This run uses the IHP SG13G2 PDK with a modified .lib file. The gates' delay, capacitance and power values were changed, so the results differ from those of the original IHP SG13G2. The other PDK files (.lef, .gds, wire RC) are unchanged.

### config.mk
export PLATFORM = ihp-sg13g2
export DESIGN_NAME = hazard_sequencer_flat
export DESIGN_NICKNAME = d
export VERILOG_FILES = /design/src/rtl/hazard_sequencer_if.sv /design/src/rtl/hazard_sequencer.sv /design/src/flat_wrapper.sv
export SDC_FILE = /design/constraint.sdc
export NUM_CORES = 1
export LEC_CHECK = 0
export ABC_AREA = 1
export BUFFER_PORTS_ARGS = -buffer_cell sg13g2_buf_2
export CAP_MARGIN = 30
export CELL_PAD_IN_SITES_DETAIL_PLACEMENT = 0
export CELL_PAD_IN_SITES_GLOBAL_PLACEMENT = 1
export CORE_AREA = 24 24 125 108
export DETAILED_ROUTE_END_ITERATION = 12
export DIE_AREA = 0 0 149 132
export GPL_TIMING_DRIVEN = 0
export LIB_FILES = /design/modified/sg13g2_stdcell_typ_1p20V_25C.lib
export PLACE_DENSITY_LB_ADDON = 0.1
export SLEW_MARGIN = 10
export SYNTH_ARGS = -nofsm -noshare
export SYNTH_HDL_FRONTEND = slang
export SYNTH_SLANG_ARGS = --single-unit
### constraint.sdc
create_clock -name clk -period 1.21 [get_ports clk]
set_clock_uncertainty 0.1 [all_clocks]
set_input_delay 0.1815 -clock clk [delete_from_list [all_inputs] [get_ports clk]]
set_output_delay 0.1815 -clock clk [all_outputs]
set_load 0.02 [all_outputs]
### src/rtl/hazard_sequencer_if.sv
// Hazard unit bundle: pipeline hazard inputs and stall/flush/forward outputs.
// master is the pipeline side, slave is the hazard_sequencer side.
interface hazard_sequencer_if #(
  parameter int WIDTH = 32
);
  logic [4:0]       Rs1D;
  logic [4:0]       Rs2D;
  logic [4:0]       Rs1E;
  logic [4:0]       Rs2E;
  logic [4:0]       RdE;
  logic [1:0]       ResultSrcE;
  logic             PCSrcE;
  logic [4:0]       RdM;
  logic             RegWriteM;
  logic             MemReqM;
  logic             MemReadyM;
  logic [4:0]       RdW;
  logic             RegWriteW;
  logic             StallF;
  logic             StallD;
  logic             StallE;
  logic             StallM;
  logic             FlushD;
  logic             FlushE;
  logic             FlushW;
  logic [1:0]       ForwardAE;
  logic [1:0]       ForwardBE;
  logic             MemTimeout;
  logic [WIDTH-1:0] StallCount;
  logic [WIDTH-1:0] FlushCount;

  modport master (
    output Rs1D, Rs2D, Rs1E, Rs2E, RdE,
    output ResultSrcE, PCSrcE,
    output RdM, RegWriteM, MemReqM, MemReadyM,
    output RdW, RegWriteW,
    input  StallF, StallD, StallE, StallM,
    input  FlushD, FlushE, FlushW,
    input  ForwardAE, ForwardBE,
    input  MemTimeout, StallCount, FlushCount
  );

  modport slave (
    input  Rs1D, Rs2D, Rs1E, Rs2E, RdE,
    input  ResultSrcE, PCSrcE,
    input  RdM, RegWriteM, MemReqM, MemReadyM,
    input  RdW, RegWriteW,
    output StallF, StallD, StallE, StallM,
    output FlushD, FlushE, FlushW,
    output ForwardAE, ForwardBE,
    output MemTimeout, StallCount, FlushCount
  );
endinterface

### src/rtl/hazard_sequencer.sv
// Stall/flush/forward controller with memory wait-state FSM and timeout.
// Define HAZARD_PERF_EN to build the stall/flush performance counters.
module hazard_sequencer #(
  parameter int WIDTH    = 32,
  parameter int MAX_WAIT = 16
) (
  input  logic             clk,
  input  logic             rst,
  hazard_sequencer_if.slave hz
);

  localparam int WAIT_CNT_W = $clog2(MAX_WAIT) + 1;
  localparam logic [WAIT_CNT_W-1:0] CNT_ONE =
    WAIT_CNT_W'(1);
  localparam logic [WAIT_CNT_W-1:0] CNT_LAST =
    WAIT_CNT_W'(MAX_WAIT - 1);

  typedef enum logic [1:0] {
    S_IDLE,
    S_WAIT,
    S_FAULT
  } state_e;

  state_e                state_q;
  state_e                state_d;
  logic [WAIT_CNT_W-1:0] wcnt_q;
  logic [WAIT_CNT_W-1:0] wcnt_d;

  logic mem_stall;
  logic lw_stall;
  logic stall_f;
  logic stall_d;
  logic stall_e;
  logic stall_m;
  logic flush_d;
  logic flush_e;
  logic flush_w;
  logic [1:0] fwd_a;
  logic [1:0] fwd_b;

  always_ff @(posedge clk or negedge rst) begin
    if (!rst) begin
      state_q <= S_IDLE;
      wcnt_q  <= '0;
    end else begin
      state_q <= state_d;
      wcnt_q  <= wcnt_d;
    end
  end

  // Ready has priority over the timeout check on the last wait cycle.
  always_comb begin
    state_d = state_q;
    wcnt_d  = wcnt_q;
    unique case (state_q)
      S_IDLE: begin
        if (hz.MemReqM && !hz.MemReadyM) begin
          state_d = S_WAIT;
          wcnt_d  = CNT_ONE;
        end
      end
      S_WAIT: begin
        if (hz.MemReadyM) begin
          state_d = S_IDLE;
          wcnt_d  = '0;
        end else if (wcnt_q == CNT_LAST) begin
          state_d = S_FAULT;
        end else begin
          wcnt_d = wcnt_q + CNT_ONE;
        end
      end
      S_FAULT: begin
        state_d = S_FAULT;
      end
      default: begin
        state_d = S_IDLE;
        wcnt_d  = '0;
      end
    endcase
  end

  always_comb begin
    mem_stall = 1'b0;
    unique case (state_q)
      S_IDLE:  mem_stall = hz.MemReqM && !hz.MemReadyM;
      S_WAIT:  mem_stall = !hz.MemReadyM;
      S_FAULT: mem_stall = 1'b1;
      default: mem_stall = 1'b0;
    endcase
  end

  assign lw_stall = (hz.ResultSrcE == 2'b01) &&
                    (hz.RdE != 5'd0) &&
                    ((hz.RdE == hz.Rs1D) ||
                     (hz.RdE == hz.Rs2D));

  // Priority: memory wait, then redirect, then load-use.
  always_comb begin
    stall_f = 1'b0;
    stall_d = 1'b0;
    stall_e = 1'b0;
    stall_m = 1'b0;
    flush_d = 1'b0;
    flush_e = 1'b0;
    flush_w = 1'b0;
    if (!rst) begin
      stall_f = 1'b0;
    end else if (mem_stall) begin
      stall_f = 1'b1;
      stall_d = 1'b1;
      stall_e = 1'b1;
      stall_m = 1'b1;
      flush_w = 1'b1;
    end else if (hz.PCSrcE) begin
      flush_d = 1'b1;
      flush_e = 1'b1;
    end else if (lw_stall) begin
      stall_f = 1'b1;
      stall_d = 1'b1;
      flush_e = 1'b1;
    end
  end

  function automatic logic [1:0] fwd_sel(
    input logic [4:0] rs,
    input logic [4:0] rd_m,
    input logic       we_m,
    input logic [4:0] rd_w,
    input logic       we_w
  );
    logic [1:0] sel;
    sel = 2'b00;
    if (we_m && (rd_m != 5'd0) && (rd_m == rs))
      sel = 2'b10;
    else if (we_w && (rd_w != 5'd0) && (rd_w == rs))
      sel = 2'b01;
    return sel;
  endfunction

  always_comb begin
    fwd_a = 2'b00;
    fwd_b = 2'b00;
    if (rst) begin
      fwd_a = fwd_sel(hz.Rs1E, hz.RdM, hz.RegWriteM,
                      hz.RdW, hz.RegWriteW);
      fwd_b = fwd_sel(hz.Rs2E, hz.RdM, hz.RegWriteM,
                      hz.RdW, hz.RegWriteW);
    end
  end

  assign hz.StallF     = stall_f;
  assign hz.StallD     = stall_d;
  assign hz.StallE     = stall_e;
  assign hz.StallM     = stall_m;
  assign hz.FlushD     = flush_d;
  assign hz.FlushE     = flush_e;
  assign hz.FlushW     = flush_w;
  assign hz.ForwardAE  = fwd_a;
  assign hz.ForwardBE  = fwd_b;
  assign hz.MemTimeout = (state_q == S_FAULT);

`ifdef HAZARD_PERF_EN
  logic [WIDTH-1:0] stall_cnt_q;
  logic [WIDTH-1:0] stall_cnt_d;
  logic [WIDTH-1:0] flush_cnt_q;
  logic [WIDTH-1:0] flush_cnt_d;

  always_comb begin
    stall_cnt_d = stall_cnt_q + WIDTH'(stall_f);
    flush_cnt_d = flush_cnt_q + WIDTH'(flush_e);
  end

  always_ff @(posedge clk or negedge rst) begin
    if (!rst) begin
      stall_cnt_q <= '0;
      flush_cnt_q <= '0;
    end else begin
      stall_cnt_q <= stall_cnt_d;
      flush_cnt_q <= flush_cnt_d;
    end
  end

  assign hz.StallCount = stall_cnt_q;
  assign hz.FlushCount = flush_cnt_q;
`else
  assign hz.StallCount = '0;
  assign hz.FlushCount = '0;
`endif

endmodule

### src/flat_wrapper.sv
// flat-port wrapper written by rule: the top's interface ports become plain ports
module hazard_sequencer_flat 
#(
  parameter int WIDTH    = 32,
  parameter int MAX_WAIT = 16
)
  (clk, rst, hz_Rs1D, hz_Rs2D, hz_Rs1E, hz_Rs2E, hz_RdE, hz_ResultSrcE, hz_PCSrcE, hz_RdM, hz_RegWriteM, hz_MemReqM, hz_MemReadyM, hz_RdW, hz_RegWriteW, hz_StallF, hz_StallD, hz_StallE, hz_StallM, hz_FlushD, hz_FlushE, hz_FlushW, hz_ForwardAE, hz_ForwardBE, hz_MemTimeout, hz_StallCount, hz_FlushCount);
  hazard_sequencer_if #(.WIDTH(WIDTH)) hz_i ();
  input  logic clk;
  input  logic rst;
  input wire logic [$bits(hz_i.Rs1D)-1:0] hz_Rs1D;
  input wire logic [$bits(hz_i.Rs2D)-1:0] hz_Rs2D;
  input wire logic [$bits(hz_i.Rs1E)-1:0] hz_Rs1E;
  input wire logic [$bits(hz_i.Rs2E)-1:0] hz_Rs2E;
  input wire logic [$bits(hz_i.RdE)-1:0] hz_RdE;
  input wire logic [$bits(hz_i.ResultSrcE)-1:0] hz_ResultSrcE;
  input wire logic [$bits(hz_i.PCSrcE)-1:0] hz_PCSrcE;
  input wire logic [$bits(hz_i.RdM)-1:0] hz_RdM;
  input wire logic [$bits(hz_i.RegWriteM)-1:0] hz_RegWriteM;
  input wire logic [$bits(hz_i.MemReqM)-1:0] hz_MemReqM;
  input wire logic [$bits(hz_i.MemReadyM)-1:0] hz_MemReadyM;
  input wire logic [$bits(hz_i.RdW)-1:0] hz_RdW;
  input wire logic [$bits(hz_i.RegWriteW)-1:0] hz_RegWriteW;
  output wire logic [$bits(hz_i.StallF)-1:0] hz_StallF;
  output wire logic [$bits(hz_i.StallD)-1:0] hz_StallD;
  output wire logic [$bits(hz_i.StallE)-1:0] hz_StallE;
  output wire logic [$bits(hz_i.StallM)-1:0] hz_StallM;
  output wire logic [$bits(hz_i.FlushD)-1:0] hz_FlushD;
  output wire logic [$bits(hz_i.FlushE)-1:0] hz_FlushE;
  output wire logic [$bits(hz_i.FlushW)-1:0] hz_FlushW;
  output wire logic [$bits(hz_i.ForwardAE)-1:0] hz_ForwardAE;
  output wire logic [$bits(hz_i.ForwardBE)-1:0] hz_ForwardBE;
  output wire logic [$bits(hz_i.MemTimeout)-1:0] hz_MemTimeout;
  output wire logic [$bits(hz_i.StallCount)-1:0] hz_StallCount;
  output wire logic [$bits(hz_i.FlushCount)-1:0] hz_FlushCount;
  assign hz_i.Rs1D = hz_Rs1D;
  assign hz_i.Rs2D = hz_Rs2D;
  assign hz_i.Rs1E = hz_Rs1E;
  assign hz_i.Rs2E = hz_Rs2E;
  assign hz_i.RdE = hz_RdE;
  assign hz_i.ResultSrcE = hz_ResultSrcE;
  assign hz_i.PCSrcE = hz_PCSrcE;
  assign hz_i.RdM = hz_RdM;
  assign hz_i.RegWriteM = hz_RegWriteM;
  assign hz_i.MemReqM = hz_MemReqM;
  assign hz_i.MemReadyM = hz_MemReadyM;
  assign hz_i.RdW = hz_RdW;
  assign hz_i.RegWriteW = hz_RegWriteW;
  assign hz_StallF = hz_i.StallF;
  assign hz_StallD = hz_i.StallD;
  assign hz_StallE = hz_i.StallE;
  assign hz_StallM = hz_i.StallM;
  assign hz_FlushD = hz_i.FlushD;
  assign hz_FlushE = hz_i.FlushE;
  assign hz_FlushW = hz_i.FlushW;
  assign hz_ForwardAE = hz_i.ForwardAE;
  assign hz_ForwardBE = hz_i.ForwardBE;
  assign hz_MemTimeout = hz_i.MemTimeout;
  assign hz_StallCount = hz_i.StallCount;
  assign hz_FlushCount = hz_i.FlushCount;
  hazard_sequencer #(.WIDTH(WIDTH), .MAX_WAIT(MAX_WAIT)) u_core (.clk(clk), .rst(rst), .hz(hz_i));
endmodule
### ihp-sg13g2_excerpts/config.mk
# Excerpt of ihp-sg13g2/config.mk
# A value set with ?= is a default, which the design's own settings replace.
export DONT_USE_CELLS += \
sg13g2_lgcp_1 \
sg13g2_sighold \
sg13g2_slgcp_1 \
sg13g2_dfrbp_2
export IO_PLACER_V ?= Metal2
export IO_PLACER_H ?= Metal3
export MIN_ROUTING_LAYER    ?= Metal2
export MAX_ROUTING_LAYER    ?= Metal5
### ihp-sg13g2_excerpts/tech.lef
# Excerpt of ihp-sg13g2/lef/sg13g2_tech.lef
LAYER Metal2
  TYPE ROUTING ;
  DIRECTION VERTICAL ;
  PITCH 0.48 ;
  WIDTH 0.20 ;
END Metal2
LAYER Metal3
  TYPE ROUTING ;
  DIRECTION HORIZONTAL ;
  PITCH 0.42 ;
  WIDTH 0.20 ;
END Metal3
LAYER Metal4
  TYPE ROUTING ;
  DIRECTION VERTICAL ;
  PITCH 0.48 ;
  WIDTH 0.20 ;
END Metal4
LAYER Metal5
  TYPE ROUTING ;
  DIRECTION HORIZONTAL ;
  PITCH 0.42 ;
  WIDTH 0.20 ;
END Metal5
# Excerpt of ihp-sg13g2/lef/sg13g2_stdcell.lef
SITE CoreSite
  CLASS CORE ;
  SIZE 0.48 BY 3.78 ;
END CoreSite
### ihp-sg13g2_excerpts/setRC.tcl
# Excerpt of ihp-sg13g2/setRC.tcl
# Resistance in kohm and capacitance in pF, per um of wire. Final timing uses extracted values instead.
set_layer_rc -layer Metal2 -resistance 2.53519E-03 -capacitance 1.69121E-04
set_layer_rc -layer Metal3 -resistance 1.54329E-03 -capacitance 1.82832E-04
set_layer_rc -layer Metal4 -resistance 6.31424E-04 -capacitance 1.66454E-04
set_layer_rc -layer Metal5 -resistance 6.84051E-04 -capacitance 8.57431E-05
set_wire_rc -signal -resistance 2.07259E-03 -capacitance 1.73072E-04
set_wire_rc -clock -resistance 2.48603E-03 -capacitance 1.44812E-04
### ihp-sg13g2_excerpts/modified/cells.lib
/* modified .lib: these are not the original PDK's values */
/* Excerpt of the modified library that the flow read. It holds, for a selection of cell families,
   the type with the most instances after synthesis of the first run. Some cells of the worst setup
   path after layout of the first run are included. Some of that path's arcs have their delay table,
   with only the index points near the path's slews and loads. Further tables are examples, with
   their first few index points only. Other cells, attributes and tables are omitted. */
/* /design/modified/sg13g2_stdcell_typ_1p20V_25C.lib (modified) */
library (sg13g2_stdcell_typ_1p20V_25C) {
  delay_model : table_lookup;
  capacitive_load_unit (1,pf);
  leakage_power_unit : "1pW";
  time_unit : "1ns";
  voltage_unit : "1V";
  nom_voltage : 1.2;
  power_lut_template (POWER_7x7ds1) {
    variable_1 : input_transition_time;
    variable_2 : total_output_net_capacitance;
  }
  lu_table_template (TIMING_DELAY_7x7ds1) {
    variable_1 : input_net_transition;
    variable_2 : total_output_net_capacitance;
  }
  power_lut_template (passive_POWER_7x1ds1) {
    variable_1 : input_transition_time;
  }
  cell (sg13g2_a21oi_1) {
    area : 9.072;
    cell_leakage_power : 65.2519;
    pin (Y) {
      direction : "output";
      function : "!((A1*A2)+B1)";
      timing () {
        related_pin : "A1";
        timing_sense : negative_unate;
        timing_type : combinational;
        cell_rise (TIMING_DELAY_7x7ds1) {
          index_1 ("0.0186, 0.0966");
          index_2 ("0.001, 0.0234");
          values ( \
            "0.0628597, 0.239462", \
            "0.0973481, 0.282957" \
          );
        }
      }
    }
    pin (A1) {
      direction : "input";
      capacitance : 0.0029235;
    }
    pin (A2) {
      direction : "input";
      capacitance : 0.00295801;
    }
    pin (B1) {
      direction : "input";
      capacitance : 0.00279194;
    }
  }
  cell (sg13g2_buf_1) {
    area : 7.2576;
    cell_leakage_power : 51.849;
    pin (X) {
      direction : "output";
      function : "A";
      timing () {
        related_pin : "A";
        timing_sense : positive_unate;
        timing_type : combinational;
        cell_fall (TIMING_DELAY_7x7ds1) {
          index_1 ("0.0186, 0.0966");
          index_2 ("0.001, 0.0234");
          values ( \
            "0.0516443, 0.105733", \
            "0.0837717, 0.139293" \
          );
        }
      }
      internal_power () {
        related_pin : "A";
        rise_power (POWER_7x7ds1) {
          index_1 ("0.0186, 0.0966");
          index_2 ("0.001, 0.0234");
          values ( \
            "0.00577156, 0.00618566", \
            "0.00549748, 0.0058369" \
          );
        }
      }
    }
    pin (A) {
      direction : "input";
      capacitance : 0.00192388;
    }
  }
  cell (sg13g2_buf_2) {
    area : 9.072;
    pin (X) {
      direction : "output";
      function : "A";
      timing () {
        related_pin : "A";
        timing_sense : positive_unate;
        timing_type : combinational;
        cell_rise (TIMING_DELAY_7x7ds1) {
          index_1 ("0.0186, 0.0966, 0.174");
          index_2 ("0.001, 0.0468");
          values ( \
            "0.0549469, 0.123678", \
            "0.0916382, 0.161429", \
            "0.115378, 0.18662" \
          );
        }
      }
    }
    pin (A) {
      direction : "input";
      capacitance : 0.00222637;
    }
  }
  cell (sg13g2_buf_8) {
    area : 23.5872;
    pin (X) {
      direction : "output";
      function : "A";
      timing () {
        related_pin : "A";
        timing_sense : positive_unate;
        timing_type : combinational;
        cell_rise (TIMING_DELAY_7x7ds1) {
          index_1 ("0.0186, 0.0966");
          index_2 ("0.001, 0.1872");
          values ( \
            "0.054753, 0.126137", \
            "0.0918049, 0.164341" \
          );
        }
      }
    }
    pin (A) {
      direction : "input";
      capacitance : 0.00728091;
    }
  }
  cell (sg13g2_dfrbpq_1) {
    area : 48.9888;
    cell_leakage_power : 280.784;
    pin (Q) {
      direction : "output";
      function : "IQ";
    }
    pin (CLK) {
      direction : "input";
      capacitance : 0.00193878;
      internal_power () {
        rise_power (passive_POWER_7x1ds1) {
          index_1 ("0.0186, 0.0966, 0.174");
          values ( \
            "0.00740136, 0.00714254, 0.00716022" \
          );
        }
      }
    }
    pin (D) {
      direction : "input";
      capacitance : 0.000993734;
    }
    pin (RESET_B) {
      direction : "input";
      capacitance : 0.00356066;
    }
    ff (IQ,IQN) {
      clear : "RESET_B'";
      clocked_on : "CLK";
      next_state : "D";
    }
  }
  cell (sg13g2_dfrbpq_2) {
    area : 50.8032;
    pin (Q) {
      direction : "output";
      function : "IQ";
      timing () {
        related_pin : "CLK";
        timing_sense : non_unate;
        timing_type : rising_edge;
        cell_fall (TIMING_DELAY_7x7ds1) {
          index_1 ("0.0186, 0.0966");
          index_2 ("0.001, 0.0468");
          values ( \
            "0.221839, 0.304795", \
            "0.271816, 0.354676" \
          );
        }
      }
    }
    pin (CLK) {
      direction : "input";
      capacitance : 0.00194534;
    }
    pin (D) {
      direction : "input";
      capacitance : 0.000996296;
    }
    pin (RESET_B) {
      direction : "input";
      capacitance : 0.0035915;
    }
    ff (IQ,IQN) {
      clear : "RESET_B'";
      clocked_on : "CLK";
      next_state : "D";
    }
  }
  cell (sg13g2_inv_1) {
    area : 5.4432;
    cell_leakage_power : 42.8422;
    pin (Y) {
      direction : "output";
      function : "!(A)";
    }
    pin (A) {
      direction : "input";
      capacitance : 0.00255203;
    }
  }
  cell (sg13g2_inv_2) {
    area : 7.2576;
    pin (Y) {
      direction : "output";
      function : "!(A)";
      timing () {
        related_pin : "A";
        timing_sense : negative_unate;
        timing_type : combinational;
        cell_rise (TIMING_DELAY_7x7ds1) {
          index_1 ("0.0186, 0.0966");
          index_2 ("0.001, 0.0468");
          values ( \
            "0.0211005, 0.0994765", \
            "0.0397229, 0.149525" \
          );
        }
      }
    }
    pin (A) {
      direction : "input";
      capacitance : 0.00505064;
    }
  }
  cell (sg13g2_nand2_1) {
    area : 7.2576;
    cell_leakage_power : 70.6837;
    pin (Y) {
      direction : "output";
      function : "!(A*B)";
    }
    pin (A) {
      direction : "input";
      capacitance : 0.00242418;
    }
    pin (B) {
      direction : "input";
      capacitance : 0.00250162;
    }
  }
  cell (sg13g2_nand3_1) {
    area : 9.072;
    pin (Y) {
      direction : "output";
      function : "!(A*B*C)";
      timing () {
        related_pin : "A";
        timing_sense : negative_unate;
        timing_type : combinational;
        cell_fall (TIMING_DELAY_7x7ds1) {
          index_1 ("0.0186, 0.0966, 0.174");
          index_2 ("0.001, 0.0234");
          values ( \
            "0.0395366, 0.162219", \
            "0.0624785, 0.195373", \
            "0.0770699, 0.227096" \
          );
        }
      }
    }
    pin (A) {
      direction : "input";
      capacitance : 0.00241901;
    }
    pin (B) {
      direction : "input";
      capacitance : 0.00252797;
    }
    pin (C) {
      direction : "input";
      capacitance : 0.0025025;
    }
  }
  cell (sg13g2_nor2_1) {
    area : 7.2576;
    cell_leakage_power : 73.8019;
    pin (Y) {
      direction : "output";
      function : "!(A+B)";
    }
    pin (A) {
      direction : "input";
      capacitance : 0.00249336;
    }
    pin (B) {
      direction : "input";
      capacitance : 0.00239363;
    }
  }
  cell (sg13g2_nor2_2) {
    area : 10.8864;
    pin (Y) {
      direction : "output";
      function : "!(A+B)";
      timing () {
        related_pin : "B";
        timing_sense : negative_unate;
        timing_type : combinational;
        cell_rise (TIMING_DELAY_7x7ds1) {
          index_1 ("0.0186, 0.0966, 0.174");
          index_2 ("0.001, 0.0234");
          values ( \
            "0.0245381, 0.0784606", \
            "0.0407521, 0.105261", \
            "0.0490953, 0.127674" \
          );
        }
      }
    }
    pin (A) {
      direction : "input";
      capacitance : 0.00475872;
    }
    pin (B) {
      direction : "input";
      capacitance : 0.00459554;
    }
  }
  cell (sg13g2_o21ai_1) {
    area : 9.072;
    cell_leakage_power : 72.1848;
    pin (Y) {
      direction : "output";
      function : "!((A1+A2)*B1)";
      timing () {
        related_pin : "A1";
        timing_sense : negative_unate;
        timing_type : combinational;
        cell_rise (TIMING_DELAY_7x7ds1) {
          index_1 ("0.0186, 0.0966");
          index_2 ("0.001, 0.0234, 0.039");
          values ( \
            "0.0755309, 0.252699, 0.374012", \
            "0.107744, 0.289316, 0.410949" \
          );
        }
      }
    }
    pin (A1) {
      direction : "input";
      capacitance : 0.00279839;
    }
    pin (A2) {
      direction : "input";
      capacitance : 0.0027727;
    }
    pin (B1) {
      direction : "input";
      capacitance : 0.00266399;
    }
  }
  cell (sg13g2_tielo) {
    area : 7.2576;
    cell_leakage_power : 39.3366;
    pin (L_LO) {
      direction : "output";
      function : "0";
    }
  }
  cell (sg13g2_xnor2_1) {
    area : 14.5152;
    cell_leakage_power : 124.651;
    pin (Y) {
      direction : "output";
      function : "!(A^B)";
      timing () {
        related_pin : "A";
        timing_sense : non_unate;
        timing_type : combinational;
        cell_rise (TIMING_DELAY_7x7ds1) {
          index_1 ("0.0186, 0.0966, 0.174");
          index_2 ("0.001, 0.0234, 0.039");
          values ( \
            "0.055484, 0.190143, 0.281874", \
            "0.0835766, 0.222955, 0.315057", \
            "0.101028, 0.251294, 0.344192" \
          );
        }
      }
      internal_power () {
        related_pin : "B";
        rise_power (POWER_7x7ds1) {
          index_1 ("0.0186, 0.0966, 0.174");
          index_2 ("0.001, 0.0234, 0.039");
          values ( \
            "0.00707965, 0.00705022, 0.00688961", \
            "0.00677955, 0.00691986, 0.00688576", \
            "0.00678451, 0.00693226, 0.00688332" \
          );
        }
      }
    }
    pin (A) {
      direction : "input";
      capacitance : 0.00517205;
    }
    pin (B) {
      direction : "input";
      capacitance : 0.00468125;
    }
  }
}
Results with the modified .lib:
# After elaboration in Yosys (flattened, before gate mapping)
# Cells that the tools add are included.
# W data, S select, Z words.
op_classes:
  addsub: 1
  eq_ne: 13
  n_mux: 27
  bitwise: 1
  n_reduce_logical: 17
ops:
  columns: ["cell", "n"]
  rows:
  - ["$eq A5 B5 Y1", 6]
  - ["$mux W5", 3]
  - ["$pmux W5 S3", 1]
  - ["$reduce_bool A5 Y1", 3]
  - ["$mux W1", 14]
  - ["$mux W2", 7]
  - ["$logic_and A1 B1 Y1", 9]
  - ["$pmux W2 S3", 1]
  - ["$add A5 B1 Y5 const B", 1]
  - ["$eq A5 B4 Y1 const B", 1]
  - ["$eq A2 B1 Y1 const B", 2]
  - ["$ne A3 B2 Y1 const B", 1]
  - ["$ne A3 B3 Y1 const B", 1]
  - ["$pmux W1 S3", 1]
  - ["$reduce_and A3 Y1", 1]
  - ["$eq A2 B2 Y1 const B", 1]
  - ["$logic_not A2 Y1", 1]
  - ["$ne A2 B1 Y1 const B", 1]
  - ["$reduce_and A2 Y1", 1]
  - ["$logic_not A1 Y1", 1]
  - ["$logic_or A1 B1 Y1", 1]
  - ["$not A1 Y1", 1]
word_totals:
  reg_bits: 7
  in_bits: 44

# Logic depth before layout (Yosys ltp)
# Gate-level depths: netlist of the first run.
logic_depth:
  depth_word: 7
  mapped_depth: 11

# Worst setup path before layout of the first run
# OpenSTA, ideal clock, no wires.
synth_timing:
  path_kind: "flip-flop to output port"
  from: "register u_core.state_q[1]"
  to: "output hz_StallE"
  t_arrival_ns: 0.824
  slack_ns: 0.104
  stages_incl_launch_ff: 8
  path_buffers: 1
  cell_sequence: "dfrbpq_1 -> inv_1 -> nor2_1 -> nor2_1 -> nand2_1 -> nand2_1 -> inv_1 -> buf_1"
synth_between:
  elab_chain_len: 4
  elab_cells_between_ends: 6
synth_lines:
  columns: ["item", "line", "source"]
  rows:
  - ["from (decl)", "hazard_sequencer.sv:24", "state_e state_q;"]
  - ["from (signal assigned)", "hazard_sequencer.sv:46", "state_q <= state_d;"]
  - ["$eq A2 B2 Y1", null, null]
  - ["named net hz_MemTimeout", "flat_wrapper.sv:33", "output wire logic [$bits(hz_i.MemTimeout)-1:0] hz_MemTimeout;"]
  - ["$pmux W1 S3", "hazard_sequencer.sv:84", "unique case (state_q)"]
  - ["$mux W1", "hazard_sequencer.sv:108", "end else if (mem_stall) begin"]
  - ["$mux W1", "hazard_sequencer.sv:106", "if (!rst) begin"]
  - ["to (decl)", "flat_wrapper.sv:26", "output wire logic [$bits(hz_i.StallE)-1:0] hz_StallE;"]
# The timed path passes the listed nets, and every way through them passes these cells.

# Worst setup path after layout of the first run
layout_timing:
  from: "register u_core.state_q[0]"
  to: "output hz_StallE"
layout_between:
  elab_chain_len: 4
  elab_cells_between_ends: 6
layout_lines:
  columns: ["item", "line"]
  rows:
  - ["$eq A2 B2 Y1 (tied with other cells)", "hazard_sequencer.sv:84"]
  - ["$pmux W1 S3 (*)", "hazard_sequencer.sv:84"]
  - ["$mux W1 (*)", "hazard_sequencer.sv:108"]
  - ["$mux W1 (*)", "hazard_sequencer.sv:106"]
# Mark *: on every way between the ends. The rest lies on a longest branch, timed or not.

# Cells and area after synthesis of the first run, for the excerpt's cell types
synth_cells_by_type:
  columns: ["cell_type", "n", "total_area_um2"]
  rows:
  - ["buf_1", 67, 486.3]
  - ["nand2_1", 25, 181.4]
  - ["nor2_1", 24, 174.2]
  - ["inv_1", 16, 87.1]
  - ["xnor2_1", 13, 188.7]
  - ["nand3_1", 8, 72.6]
  - ["dfrbpq_1", 7, 342.9]
  - ["a21oi_1", 5, 45.4]
  - ["o21ai_1", 4, 36.3]
  - ["tielo", 1, 7.3]
  - ["types not in the excerpt (10)", 41, 457.2]
  - ["total", 211, 2079.3]

# Slew, load and delay along the final worst setup path of the first run
# Loads are pin plus wire capacitance. Wire resistance can move a delay away from a plain table lookup.
layout_launch:
  path_kind: "flip-flop to output port"
  launch_clk_at_ns: 0.1521
layout_path_arcs:
  columns: ["cell_type", "arc", "edge_in_out", "input_wire_delay_ns", "in_slew_ns", "fanout", "load_pF", "arc_delay_ns", "t_out_ns"]
  rows:
  - ["dfrbpq_2", "CLK -> Q", "rise -> fall", 0.0000, 0.0292, 3, 0.0224, 0.2674, 0.4194]
  - ["nor2_2", "B -> Y", "fall -> rise", 0.0002, 0.0624, 3, 0.0103, 0.0584, 0.4780]
  - ["nand3_1", "A -> Y", "rise -> fall", 0.0001, 0.0510, 2, 0.0065, 0.0800, 0.5580]
  - ["buf_1", "A -> X", "fall -> fall", 0.0001, 0.0711, 1, 0.0058, 0.0851, 0.6432]
  - ["nand2_2", "A -> Y", "fall -> rise", 0.0001, 0.0283, 1, 0.0057, 0.0268, 0.6701]
  - ["nand2_2", "A -> Y", "rise -> fall", 0.0000, 0.0238, 2, 0.0152, 0.0547, 0.7248]
  - ["inv_2", "A -> Y", "fall -> rise", 0.0002, 0.0548, 3, 0.0096, 0.0472, 0.7722]
  - ["buf_2", "A -> X", "rise -> rise", 0.0001, 0.0382, 1, 0.0085, 0.0754, 0.8477]
  - ["buf_8", "A -> X", "rise -> rise", 0.0001, 0.0288, 1, 0.0232, 0.0680, 0.9158]
layout_capture:
  t_arrival_ns: 0.9162
  required_time_ns: 0.9285
  slack_ns: 0.0124

Results with the modified .lib:
==> impl_metrics.tcl, run 1 <==
set metrics [dict create \
    multi_input_area_mm2 0.001156 \
    rsz0062_at_grt "yes" \
    clockRootBuffer "buf_4" \
    ant_nets 0 \
    cts_sinks 7 \
    synth_xor_area_frac 0.1675 \
    crit_fanout 3 \
    synth.avg_cell_area_um2 9.855 \
    register_area_um2 346.6 \
    worstSetupStartpointType "register" \
    synth_comb_area_leader "simple AND/OR/NAND/NOR gates" \
    fmax_mhz 835.0 \
    synth_seq_area_share 0.1649 \
    clkTransAtPathRegs_ps 30 \
    io_pins 120 \
    pwr_density_cell_mw_per_mm2 326.2 \
    place_area_mm2 0.003043 \
    drt_iter0_markers 36 \
    netlist_instances 211 \
    max_slew.worst_pin.slew_ps 124.7 \
    p_total_mw 1.045 \
    synth-simple-area-share 0.3386 \
    fill_cells 565 \
    final_cell_mix "buf_1, tielo, buf_2, nand2_1, nor2_1" \
    worstPathRequired_ps 930 \
    grt_max_degree 9 \
    drtPass1Iterations 4 \
    routabilityCongestion 0.5580 \
    dpl.cell_count 330 \
    synth_compound_area_frac 0.03927 \
    drc 0 \
    vias 1242 \
    cpMostUsedCell "nand2_2" \
    synthMuxAreaShare 0 \
    diodes 0 \
    period_needed_ps 1198 \
    maxCapViolCount 0 \
    p_leak_nw 205.9 \
    core.rowCount 21 \
    timing.rr.start "u_core.state_q[0]$_DFFE_PN0P_" \
    final_common_cell "buf_1" \
    fin_util 0.4002 \
    crit_slowest_cell "dfrbpq_2" \
    grt_pass1_wl_um 9518 \
    path_class "register to primary output" \
    cts_hold_buf 0 \
    ff2ff_path_depth 6 \
    synthToLayoutAreaGrowth_pct 54.01 \
    die_w_um 149 \
    wl_metal3_um 3282 \
    start_util 0.2599 \
    wire_per_inst_um 19.84 \
    taps 0 \
    path_cells "nor2_2, nand3_1, buf_1, nand2_2, nand2_2, inv_2, buf_2, buf_8" \
    core_area_mm2 0.008002 \
    die_area_mm2 0.01967 \
    drt-metal2-wl_um 3425 \
    cts_max_level 1 \
    clk_path_buf_depth 2 \
    grt_usage 0.04526 \
    drv_fanout 0 \
    synth_seq_cells 7 \
    drive_gt1_frac 0.2308 \
    port_buffers 55 \
    die_h_um 132 \
    finalSetupViolCount 0 \
    hold_path.class "input pin to async pin" \
    r2r_end "u_core.wcnt_q[2]$_DFFE_PN0P_" \
    outcome "complete, no violations" \
    wl_metal4_um 0 \
    synth.distinct_cells 20 \
    critPathCaptureType "primary output" \
    numCtsBuffers 3 \
    rrSetupSlack_ps 160 \
    arrival_ps 920 \
    drv_slew 0 \
    maxSlewHeadroom 0.9502 \
    yosysWarnings 1 \
    cts_tree "built" \
    highest_layer "Metal3" \
    hold_viol_final 0 \
    critical_path.max_stage_delay_ps 270 \
    peakVddDrop_v 0.004121 \
    finish.net_count 383 \
    instances_no_fill 338 \
    synth.cell_area_mm2 0.002079 \
    vias_per_cell 3.675 \
    grt_pass1_vias 1370 \
    fin_crit_sh 0.9898 \
    overflow 0 \
    drt_wl_total_um 6707 \
    antenna_found_initial 0 \
    clkLatencyLatePin_ps 150 \
    stdcell_area_mm2 0.003202 \
    hpwl_um 6214 \
]
-- metal layers --
layer,global-route usage,vias to the layer above
Metal1,-,778
Metal2,0.09861,464
Metal3,0.08339,0
Metal4,0,0
Metal5,0,-
-- where the power goes --
| group | total (mW) | internal (mW) | switching [mW] |
|---|---|---|---|
| registers | 0.300 | 0.267 | 0.0327 |
| logic | 0.602 | 0.274 | 0.328 |
| clock network | 0.143 | 0.100 | 0.0426 |
-- state kept, by name, indices dropped and copies added (netlist names) --
register and flops:
u_core.wcnt_q 5, u_core.state_q 2
-- stage by stage --
step           TNS [ps]  hold slack, ps  setup slack, ps
6_report              0           140.9            12.35
5_1_grt          -254.2           147.8           -77.06
4_1_cts               0           141.8            6.987
3_5_place_dp     -40.06           263.3           -40.06
3_3_place_gp          0           262.5            29.68
2_1_floorplan         0           208.9            104.2
-- logic make-up after synthesis --
group,count (synthesis)
simple gates,85
flops,7
buf+inv,85
xor+xnor,24
compound gates,9
other cells,1
-- Yosys cell counts, drive strengths merged --
cell,instances,share of area
xnor2,13,0.091
xor2,11,0.077
nor2,24,0.084
nand4,1,0.0052
tielo,1,0.0035
nand2,26,0.092
dfrbpq,7,0.16
buf,67,0.23
inv,18,0.052
o21ai,4,0.017
nor2b,14,0.065
a21oi,5,0.022
nand2b,3,0.013
nor3,7,0.034
nor4,2,0.010
nand3,8,0.035
-- timing repair --
action | 4_1_cts | 5_1_grt
pin swaps | 2 | 6
resized for setup | 7 | 10
cloned | 0 | 0
setup endpoints to repair | 7 | 9
setup buffers | 3 | 2
-- final cells by class --
| type | instances | area share |
|---|---|---|
| timing repair buffer | 60 | 0.1813 |
| clock buffer | 4 | 0.01586 |
| multi-input combinational | 118 | 0.3609 |
| sequential | 7 | 0.1082 |
| inverter | 18 | 0.03513 |
| buffer | 67 | 0.1535 |
| tie | 64 | 0.1450 |
-- critical path: cells and delay by family, from the launching register on --
family,cells,cell delay (ps)
buf+inv,4,290
flops,1,270
simple gates,4,220
-- how the worst max path moves through the flow --
stage | startpoint | endpoint | slack [ps]
2_1_floorplan | u_core.state_q[1]$_DFFE_PN0P_ | hz_StallE | 100
6_report | u_core.state_q[0]$_DFFE_PN0P_ | hz_StallE | 10
3_5_place_dp | rst | hz_ForwardBE[0] | -40
5_1_grt | u_core.state_q[0]$_DFFE_PN0P_ | hz_StallM | -80
3_3_place_gp | u_core.state_q[0]$_DFFE_PN0P_ | hz_StallM | 30
4_1_cts | rst | hz_ForwardBE[0] | 7
No activity file was read; power rests on OpenSTA's default activity.
==> run 2: changes to the inputs <==
Clock period 1.21 ns to 1.2 ns, I/O delays scaled along.
Results with the modified .lib:
==> run 2 against run 1 <==
Net effect:
- sequential share of layout area is essentially flat
- critical path type unchanged
- cell count is 0.30% lower
- setup slack better by 30 ps
- critical endpoint unchanged
- hold slack better by 1.3 ps
- register-to-register slack is essentially flat
==> impl_metrics.tcl, run 2 (synthesis results as in run 1) <==
set metrics [dict create \
    io_pins 120 \
    wl_metal4_um 0 \
    antenna_found_initial 0 \
    finalSetupViolCount 0 \
    die_w_um 149 \
    synthToLayoutAreaGrowth_pct 53.75 \
    crit_slowest_cell "dfrbpq_2" \
    instances_no_fill 337 \
    drv_slew 0 \
    fmax_mhz 864.0 \
    diodes 0 \
    core_area_mm2 0.008002 \
    finish.net_count 382 \
    clkTransAtPathRegs_ps 30 \
    fin_crit_sh 0.9645 \
    largest_reg_flops 5 \
    hpwl_um 6214 \
    grt_usage 0.04526 \
    cts_sinks 7 \
    clkLatencyLatePin_ps 150 \
    rrSetupSlack_ps 160 \
    die_h_um 132 \
    dp_slack_ps -47.06 \
    ant_nets 0 \
    maxCapViolCount 0 \
    drive_gt1_frac 0.2285 \
    taps 0 \
    drtPass1Iterations 4 \
    largest_register "u_core.wcnt_q" \
    start_util 0.2599 \
    numCtsBuffers 3 \
    p_leak_nw 206.1 \
    routabilityCongestion 0.5580 \
    cts_tree "built" \
    core.rowCount 21 \
    drt_wl_total_um 6707 \
    rsz0062_at_grt "yes" \
    grt_pass1_vias 1370 \
    path_cells "nor2_2, nand3_1, nand2_1, nand2_2, inv_2, buf_2, buf_8" \
    peakVddDrop_v 0.004147 \
    hold_path.class "input pin to async pin" \
    fill_cells 565 \
    worstPathRequired_ps 920 \
    crit_fanout 3 \
    critical_path.max_stage_delay_ps 270 \
    drc 0 \
    clk_path_buf_depth 2 \
    vias 1236 \
    overflow 0 \
    maxSlewHeadroom 0.9503 \
    hold_viol_final 0 \
    vias_per_cell 3.668 \
    clockRootBuffer "buf_4" \
    die_area_mm2 0.01967 \
    worstSetupStartpointType "register" \
    period_needed_ps 1157 \
    critPathCaptureType "primary output" \
    outcome "complete, no violations" \
    path_class "register to primary output" \
    drv_fanout 0 \
    wl_metal3_um 3281 \
    wire_per_inst_um 19.90 \
    cts_max_level 1 \
    final_common_cell "buf_1" \
    grt_max_degree 9 \
    max_slew.worst_pin.slew_ps 124.5 \
    grt_pass1_wl_um 9518 \
    top_regs "u_core.wcnt_q: 5 flops, u_core.state_q: 2 flops" \
    dpl.cell_count 330 \
    pwr_density_cell_mw_per_mm2 327.2 \
    arrival_ps 880 \
    fin_ws_ps 42.60 \
    drt_iter0_markers 35 \
    final_cell_mix "buf_1, tielo, buf_2, nand2_1, nor2_1" \
    drt-metal2-wl_um 3425 \
    port_buffers 55 \
]
## run 2: final timing paths
check	start	to	cells past startpoint
min in group clk	hz_MemReadyM	u_core.state_q[1]$_DFFE_PN0P_	4
worst max register to register	u_core.state_q[0]$_DFFE_PN0P_	u_core.wcnt_q[2]$_DFFE_PN0P_	6
worst min-delay path	rst	u_core.wcnt_q[4]$_DFFE_PN0P_	1
worst max-delay path	u_core.state_q[0]$_DFFE_PN0P_	hz_StallE	7
worst min register to register	u_core.wcnt_q[4]$_DFFE_PN0P_	u_core.wcnt_q[4]$_DFFE_PN0P_	2
max in group asynchronous	rst	u_core.wcnt_q[2]$_DFFE_PN0P_	2
## run 2: per-stage QoR
stage                     TNS, ps  area, µm²  hold WS (ps)  power [mW]    util
after floorplan                 0       2537         207.4      0.6484       -
after global placement          0       3035         262.5      0.8189  0.3794
after detailed placement   -51.92       3043         263.3      0.8172  0.3803
after CTS                       0       3137         140.8      0.9873  0.3921
after global routing       -49.89       3197         148.3       1.134  0.3995
final                           0       3197         142.2       1.046  0.3995
## run 2: timing repair
item | 4_1_cts | 5_1_grt
setup buffers | 3 | 2
hold buffers | 0 | 0
cloned | 0 | 0
resized for setup | 8 | 9
pin swaps | 2 | 5
endpoints found under the setup margin | 7 | 8
## run 2: critical path: cells and delay by family, from the launching register on
family	cells	cell delay [ps]
flip-flops	1	270
buffers and inverters	3	200
AND/OR/NAND/NOR	4	260
## run 2: cell type report
cell class	count	area, µm²	share of cell area
multi-input cells	118	1152	0.3604
inverters	18	112.5	0.03519
plain buffers	66	482.6	0.1510
repair buffers	60	587.9	0.1839
clock buffers	4	50.80	0.01589
tie cells	64	464.5	0.1453
flip-flops and latches	7	346.6	0.1084
## run 2: where the power goes
| part | switching, mW | internal, mW | total [mW] |
|---|---|---|---|
| logic | 0.329 | 0.271 | 0.599 |
| registers | 0.0328 | 0.270 | 0.302 |
| clock network | 0.0429 | 0.101 | 0.144 |
| total | 0.404 | 0.641 | 1.05 |
## run 2: routing by layer
| metal | share of wire | vias to the layer above | track usage |
|---|---|---|---|
| Metal5 | 0 | - | 0 |
| Metal4 | 0 | 0 | 0 |
| Metal3 | 0.49 | 0 | 0.08339 |
| Metal2 | 0.51 | 462 | 0.09861 |
| Metal1 | - | 774 | - |
==> run 3: changes to the inputs <==
Settings changed: CTS_BUF_LIST from default to sg13g2_buf_8.
Results with the modified .lib:
==> run 3 against run 2 <==
Net effect:
- die area unchanged
- hold slack better by 37 ps
- count of clock-buffer cells in the layout down 1
- utilization is 0.43 points lower
- non-clock buffer count is 1 lower
- wire length decreased by 0.88%
- maximum frequency rose by 2.0%
- critical path depth unchanged
- cell count is 0.30% lower
- register-to-register slack barely moved
- setup slack better by 22 ps
- global-route usage hardly changed
- largest cell class unchanged
- largest power group unchanged
==> impl_metrics.tcl, run 3 (synthesis results as in run 1) <==
set metrics [dict create \
    clkLatencyLatePin_ps 110 \
    finalSetupViolCount 0 \
    clk_path_buf_depth 2 \
    stdcell_area_mm2 0.003163 \
    overflow 0 \
    dpl.cell_count 330 \
    final_cell_mix "buf_1, tielo, buf_2, nand2_1, nor2_1" \
    worstPathRequired_ps 920 \
    instances_no_fill 336 \
    vias_per_cell 3.643 \
    top_regs "u_core.wcnt_q: 5 flops, u_core.state_q: 2 flops" \
    final_common_cell "buf_1" \
    largest_register "u_core.wcnt_q" \
    wire_per_inst_um 19.79 \
    synthToLayoutAreaGrowth_pct 52.09 \
    register_area_um2 346.6 \
    numCtsBuffers 3 \
    cts_sinks 7 \
    grt_usage 0.04500 \
    cts_tree "built" \
    drive_gt1_frac 0.2173 \
    finish.net_count 381 \
    fill_cells 567 \
    clkTransAtPathRegs_ps 20 \
    crit_fanout 3 \
    fmax_mhz 880.9 \
    clockRootBuffer "buf_8" \
    max_slew.worst_pin.slew_ps 124.7 \
    drv_slew 0 \
    fin_crit_sh 0.9460 \
    pwr_density_cell_mw_per_mm2 344.0 \
    ant_nets 0 \
    path_class "register to primary output" \
    worstSetupStartpointType "register" \
    taps 0 \
    grt_max_degree 9 \
    drt_wl_total_um 6648 \
    maxSlewHeadroom 0.9502 \
    hpwl_um 6214 \
    io_pins 120 \
    critPathCaptureType "primary output" \
    peakVddDrop_v 0.004403 \
    place_area_mm2 0.003043 \
    vias 1224 \
    arrival_ps 860 \
    drc 0 \
    die_w_um 149 \
    routabilityCongestion 0.5580 \
    p_leak_nw 207.4 \
    grt_pass1_wl_um 9453 \
    start_util 0.2599 \
    largest_reg_flops 5 \
    die_h_um 132 \
    grt_pass1_vias 1361 \
    hold_path.class "input pin to async pin" \
    die_area_mm2 0.01967 \
    antenna_found_initial 0 \
    multi_input_area_mm2 0.001149 \
    core_area_mm2 0.008002 \
    hold_viol_final 0 \
    period_needed_ps 1135 \
    port_buffers 55 \
    maxCapViolCount 0 \
    cts_max_level 1 \
    drv_fanout 0 \
    core.rowCount 21 \
    drt_iter0_markers 32 \
    outcome "complete, no violations" \
    drtPass1Iterations 4 \
    diodes 0 \
]
## run 3: cell types whose count changed in the layout (fill, tap and decap cells not counted)
cell    previous run  this run
inv_1             14        15
buf_4              4         1
nor2_1            21        22
nor2_2             3         2
buf_1             68        69
## run 3: cell type report
cell class	count	area share
buffer	67	0.1538
tie	64	0.1469
inverter	18	0.03557
clock buffer	3	0.02238
multi-input combinational	118	0.3632
clock inverter	1	0.001721
sequential	7	0.1096
timing repair buffer	58	0.1670
## run 3: critical path, stage by stage, from the launching register on
cell	delay (ps)
dfrbpq_2	260
nor2_2	70
nand3_1	100
nand2_1	60
nand2_2	60
inv_2	40
buf_1	60
buf_2	90
## run 3: stage by stage
step	TNS, ps	setup WS [ps]	util	total power [mW]	hold slack [ps]
2_1_floorplan	0	95.72	-	0.6484	207.4
3_3_place_gp	0	21.18	0.3794	0.8189	262.5
3_5_place_dp	-51.92	-47.06	0.3803	0.8172	263.3
4_1_cts	0	6.626	0.3925	1.074	179.4
5_1_grt	-11.49	-11.49	0.3952	1.179	190.1
6_report	0	64.78	0.3952	1.088	179.4
## run 3: final timing paths
path	from	cells after the start	endpoint	slack, ps
setup / recovery	u_core.state_q[0]$_DFFE_PN0P_	7	hz_StallE	60
hold / removal	rst	1	u_core.wcnt_q[4]$_DFFE_PN0P_	180
setup reg to reg	u_core.state_q[0]$_DFFE_PN0P_	6	u_core.wcnt_q[2]$_DFFE_PN0P_	160
hold reg to reg	u_core.wcnt_q[4]$_DFFE_PN0P_	2	u_core.wcnt_q[4]$_DFFE_PN0P_	270
max in group asynchronous	rst	2	u_core.state_q[0]$_DFFE_PN0P_	680
min in group clk	hz_MemReadyM	4	u_core.state_q[1]$_DFFE_PN0P_	190
## run 3: layer usage
metal / vias up / part of all wire / routed length, µm / global-route usage
Metal3: 0 / 0.49 / 3267 / 0.08321
Metal4: 0 / 0 / 0 / 0
Metal5: - / 0 / 0 / 0
Metal2: 453 / 0.51 / 3380 / 0.09769
Metal1: 771 / - / - / -
## run 3: repair_timing
item                       in CTS  in global routing
pin swaps                       2                  1
cloned                          0                  0
hold buffers                    0                  0
gates resized for setup         3                  7
setup buffers                   2                  0
setup endpoints to repair       7                  7
## run 3: report_power, final
group / switching (mW) / internal [mW] / total [mW]
sequential: 0.0312 / 0.270 / 0.301
combinational: 0.320 / 0.227 / 0.547
clock: 0.0523 / 0.187 / 0.240
